--- config.mk ---
export PLATFORM = ihp-sg13g2
export DESIGN_NAME = dmem_arbiter
export DESIGN_NICKNAME = d
export VERILOG_FILES = /design/src/rtl/defs.sv /design/src/rtl/dmem_arb_pick.sv /design/src/rtl/dmem_arbiter.sv
export SDC_FILE = /design/constraint.sdc
export NUM_CORES = 1
export LEC_CHECK = 0
export BUFFER_PORTS_ARGS = -buffer_cell sg13g2_buf_4
export CELL_PAD_IN_SITES_DETAIL_PLACEMENT = 2
export CELL_PAD_IN_SITES_GLOBAL_PLACEMENT = 2
export CORE_ASPECT_RATIO = 1.2
export CORE_UTILIZATION = 27
export DETAILED_ROUTE_END_ITERATION = 12
export PLACE_DENSITY = 0.95
export SYNTH_ARGS = -nofsm -noshare
export SYNTH_HDL_FRONTEND = slang
export SYNTH_SLANG_ARGS = --single-unit
--- constraint.sdc ---
create_clock -name clk -period 1.98 [get_ports clk]
set_clock_uncertainty 0.05 [all_clocks]
set_input_delay 0.198 -clock clk [delete_from_list [all_inputs] [get_ports clk]]
set_output_delay 0.198 -clock clk [all_outputs]
set_load 0.02 [all_outputs]
--- src/rtl/defs.sv ---
// Shared types and sizing for the data-memory arbiter.
package defs;

  typedef logic [31:0] data_t;
  typedef logic [3:0]  enable_t;

  localparam int      DMEM_SIZE = 4096;
  localparam enable_t WEN_WORD  = 4'b1111;

  typedef enum logic [1:0] {
    IDLE   = 2'd0,
    ACCESS = 2'd1,
    RESP   = 2'd2
  } arb_state_t;

endpackage

--- src/rtl/dmem_arb_pick.sv ---
// Winner selection between core and debug requesters.
// prio_dbg=1 lets dbg win a conflict; it is tied low for fixed core priority.
module dmem_arb_pick (
  input  logic core_req,
  input  logic dbg_req,
  input  logic prio_dbg,
  input  logic enable,
  output logic core_gnt,
  output logic dbg_gnt
);

  always_comb begin
    core_gnt = 1'b0;
    dbg_gnt  = 1'b0;
    if (enable) begin
      if (core_req && (!dbg_req || !prio_dbg)) begin
        core_gnt = 1'b1;
      end else if (dbg_req) begin
        dbg_gnt = 1'b1;
      end
    end
  end

endmodule

--- src/rtl/dmem_arbiter.sv ---
// Two-port (core / debug) arbiter in front of a single-ported DMEM.
// Define DMEM_ARB_RR_EN for round-robin arbitration; default is fixed core priority.
import defs::*;

module dmem_arbiter #(
  parameter int MEM_SIZE = DMEM_SIZE
) (
  input  logic    clk,
  input  logic    rst_n,
  input  logic    core_req_i,
  input  logic    core_we_i,
  input  data_t   core_addr_i,
  input  data_t   core_wdata_i,
  output logic    core_gnt_o,
  output logic    core_rvalid_o,
  output logic    core_err_o,
  output data_t   core_rdata_o,
  input  logic    dbg_req_i,
  input  logic    dbg_we_i,
  input  data_t   dbg_addr_i,
  input  data_t   dbg_wdata_i,
  output logic    dbg_gnt_o,
  output logic    dbg_rvalid_o,
  output logic    dbg_err_o,
  output data_t   dbg_rdata_o,
  output logic    mem_ren_o,
  output enable_t mem_wen_o,
  output data_t   mem_addr_o,
  output data_t   mem_wdata_o,
  input  data_t   mem_rdata_i,
  output logic    core_stall_o
);

  arb_state_t state_q, state_d;
  logic  lat_dbg, lat_we;
  data_t lat_addr, lat_wdata;
  logic  prio_dbg, accept, in_range;
  data_t resp_data;

  dmem_arb_pick u_pick (
    .core_req (core_req_i),
    .dbg_req  (dbg_req_i),
    .prio_dbg (prio_dbg),
    .enable   (state_q == IDLE || state_q == RESP),
    .core_gnt (core_gnt_o),
    .dbg_gnt  (dbg_gnt_o)
  );

  assign accept       = core_gnt_o | dbg_gnt_o;
  assign in_range     = lat_addr < data_t'(MEM_SIZE);
  assign resp_data    = (!lat_we && in_range) ? mem_rdata_i : '0;
  assign core_stall_o = core_req_i & ~core_rvalid_o;

`ifdef DMEM_ARB_RR_EN
  // After serving core, the next conflict goes to dbg, and vice versa.
  logic prio_q;
  always_ff @(posedge clk) begin
    if (!rst_n) begin
      prio_q <= 1'b0;
    end else if (accept) begin
      prio_q <= core_gnt_o;
    end
  end
  assign prio_dbg = prio_q;
`else
  assign prio_dbg = 1'b0;
`endif

  always_ff @(posedge clk) begin
    if (!rst_n) begin
      state_q   <= IDLE;
      lat_dbg   <= 1'b0;
      lat_we    <= 1'b0;
      lat_addr  <= '0;
      lat_wdata <= '0;
    end else begin
      state_q <= state_d;
      if (accept) begin
        lat_dbg   <= dbg_gnt_o;
        lat_we    <= dbg_gnt_o ? dbg_we_i    : core_we_i;
        lat_addr  <= dbg_gnt_o ? dbg_addr_i  : core_addr_i;
        lat_wdata <= dbg_gnt_o ? dbg_wdata_i : core_wdata_i;
      end
    end
  end

  always_comb begin
    state_d       = state_q;
    mem_ren_o     = 1'b0;
    mem_wen_o     = '0;
    mem_addr_o    = '0;
    mem_wdata_o   = '0;
    core_rvalid_o = 1'b0;
    dbg_rvalid_o  = 1'b0;
    core_err_o    = 1'b0;
    dbg_err_o     = 1'b0;
    core_rdata_o  = '0;
    dbg_rdata_o   = '0;
    case (state_q)
      IDLE: begin
        if (accept) state_d = ACCESS;
      end
      ACCESS: begin
        mem_addr_o  = lat_addr;
        mem_wdata_o = lat_wdata;
        // Out-of-range accesses never touch the memory.
        if (in_range) begin
          mem_ren_o = !lat_we;
          mem_wen_o = lat_we ? WEN_WORD : '0;
        end
        state_d = RESP;
      end
      RESP: begin
        if (lat_dbg) begin
          dbg_rvalid_o = 1'b1;
          dbg_err_o    = !in_range;
          dbg_rdata_o  = resp_data;
        end else begin
          core_rvalid_o = 1'b1;
          core_err_o    = !in_range;
          core_rdata_o  = resp_data;
        end
        state_d = accept ? ACCESS : IDLE;
      end
      default: state_d = IDLE;
    endcase
  end

endmodule

==> summary.md <==
| Metric | Value |
|---|---|
| Slew Limit Fails | 0 |
| Most frequent cells in the layout | 308 x buf_4, 98 x nand2_1, 68 x and2_1, 68 x dfrbpq_1, 68 x tiehi |
| DRT Pass-1 Iters | 4 |
| Commonest non-fill, non-tap cell in the layout | buf_4 |
| Global-route wire length before repair | 44,600 µm |
| Placed inst area | 12,500 µm² |
| IR Drop Worst-Case VDD | 13.7 mV |
| WP data required | 1.73 ns |
| Largest net degree at the start of global routing | 17 |
| Setup WS post-layout | 0.140 ns |
| Worst slack, placed | 0.267 ns |
| Rows | 47 |
| Vias per inst | 5.34 |
| Max frequency | 0.543 GHz |
| Register area | 3330 µm² |
| Warnings from Yosys | 1 |
| Failing checks | fanout limit |
| Final HPWL DP | 25,800 µm |
| GR peak layer | Metal2 |
| Clk slew on worst S/H paths | 0.03 ns |
| Tapcell Cnt | 0 |
| Metal4 usage | 0.0958% |
| Slew @ Worst Pin | 0.327 ns |
| Die Height | 217 µm |
| # Post-CTS Setup Buffers | 0 |
| Htree depth | 4 |
| Crit path max fanout | 8 |
| Buffers on Ports | 305 |
| Vias | 5,024 |
| Fin area | 13,400 µm² |
| Vias in the first global route | 5,403 |
| CTS root buffer | buf_8 |
| Post-Place Cells | 912 |
| GR Overflow Total | 0 |
| # IOs | 306 |
| Relative slew slack | 87.0% |
| Post-layout net count | 1,097 |
| Fillcell total | 1,809 |
| Total CTS buffers | 17 |
| Final Hold Fails | 0 |
| Cell Area, Synth | 7460 µm² |
| Metal3 Usage GRT | 13.6% |
| GRT Overall Usage | 9.94% |
| Area of the multi-input gates | 3620 µm² |
| Nature of the critical path endpoint | output port |
| DR DRC count | 0 |
| Status | finished, violations left |
| Arrival @ worst endpoint | 1.59 ns |
| Fin Setup TNS | 0 ns |
| Clock sinks | 68 |
| Post-synthesis sequential area ratio | 44.7% |
| CTS Hold Buffers Added | 0 |
| Endpoints failing setup | 0 |
| Power Dens Cells | 327 nW/µm² |
| Final worst-path cycle share | 92.9% |
| Netlist cell types | 20 |
| Antenna Nets Post-Route | 0 |
| Share of layout cells above drive strength 1 | 39.6% |
| Detailed Route Iter0 Violations | 223 |
| Min-Delay Path Class | input pin to flip-flop |
| Core ar. | 26,900 µm² |
| Skew-Pair Late Insertion Delay | 0.29 ns |
| Area Growth Syn to Fin | 79.9% |
| Gate count of the mapped netlist | 513 |
| Min cycle time layout | 1.84 ns |
| Wire length per cell | 32.6 µm |
| # diodes | 0 |
| Final Non-Filler Cells | 941 |
| Starting Density | 27.8% |
| CP startpoint kind | flip-flop |
| Total Routed Length | 30,700 µm |
| CP Class | flip-flop to output port |
| Max Cap Viol | 0 |
| Longest Clk Path Bufs | 2 |
| Metal2 Track Usage GR | 27.3% |
| Placer Congestion | 0.575 |
| Antenna violations before repair | 0 |
| Mean area per synthesized cell | 14.5 µm² |
| DIE AREA | 40,500 µm² |
| CTS tree | done |
| Pins over their fanout limit | 1 |
| Seq cells post-synth | 68 |
| Chip width | 187 µm |
| P_leak | 928 nW |
-- registers in the layout, summed over array words and instances (netlist names) --
register	cells
lat_addr	32
lat_wdata	32
lat_we	1
state_q	2
lat_dbg	1
-- kinds of logic after synthesis --
family,Yosys count,synth area share [%]
AOI/OAI and AO/OA,131,17.5
buffers and inverters,64,7.57
DFF,68,44.7
other,1,0.0973
and+or+nand+nor,249,30.2
-- final cells by class --
type	instances	area share [%]
Timing Repair Buffer	390	38.2
Clock buffer	17	5.58
Tie cell	68	3.68
Clock inverter	12	0.487
Sequential cell	68	24.8
Multi-Input combinational cell	380	27.0
Inverter	6	0.243
-- power by group --
group | switching (W) | internal, W
clock | 0.000522 | 0.00123
combinational | 0.000314 | 0.000310
sequential | 0.0000369 | 0.00198
-- metrics by stage --
step	util, %	hold slack (ns)	total power, W
after floorplan	-	0.227	0.00229
after global placement	46.6	0.233	0.00262
final	50.0	0.0642	0.00438
after global routing	50.0	0.0449	0.00454
after CTS	49.7	0.0382	0.00442
after detailed placement	46.6	0.239	0.00264
-- repair_timing --
| item | 4_1_cts | 5_1_grt |
|---|---|---|
| pin swaps | 0 | 0 |
| cloned | 0 | 0 |
| endpoints found under the setup margin | 30 | 44 |
| gates resized for setup | 1 | 18 |
-- cells in the mapped netlist --
| master | n | area, µm² |
|---|---|---|
| buf_8 | 3 | 70.8 |
| nor4_1 | 3 | 32.7 |
| buf_1 | 36 | 261 |
| buf_2 | 14 | 127 |
| and2_1 | 68 | 617 |
| dfrbpq_1 | 68 | 3330 |
| o21ai_1 | 1 | 9.07 |
| nand4_1 | 1 | 10.9 |
| inv_1 | 6 | 32.7 |
| nand2_1 | 98 | 711 |
| nor2_1 | 5 | 36.3 |
| a21oi_1 | 65 | 590 |
| nor2b_1 | 3 | 27.2 |
| nor3_2 | 20 | 327 |
| nor3_1 | 47 | 426 |
| nor4_2 | 2 | 43.5 |
| a22oi_1 | 65 | 705 |
| buf_4 | 5 | 72.6 |
| tiehi | 1 | 7.26 |
| nand2b_1 | 2 | 18.1 |
-- final timing paths --
check | start | slack (ns) | cells after the start | to
max | lat_addr[15] | 0.14 | 8 | dbg_rdata_o[25]
min | core_wdata_i[1] | 0.06 | 3 | lat_wdata[1]
max reg2reg | state_q[0] | 0.59 | 6 | lat_addr[13]
min reg2reg | lat_wdata[1] | 0.25 | 2 | lat_wdata[1]
-- layer usage --
metal   up-vias  wire length [µm]  share of wire [%]
Metal5        -                 0                  0
Metal4        0               385                1.3
Metal3       63             12000                 39
Metal2     2343             18300                 60
Metal1     2618                 -                  -
-- critical path, stage by stage, from the launching register on --
cell	delay, ns
dfrbpq_1	0.20
nor4_2	0.15
and2_1	0.12
nand4_1	0.13
buf_4	0.15
buf_2	0.12
buf_2	0.14
nor3_1	0.14
buf_4	0.14
(Power assumes the default switching activity.)
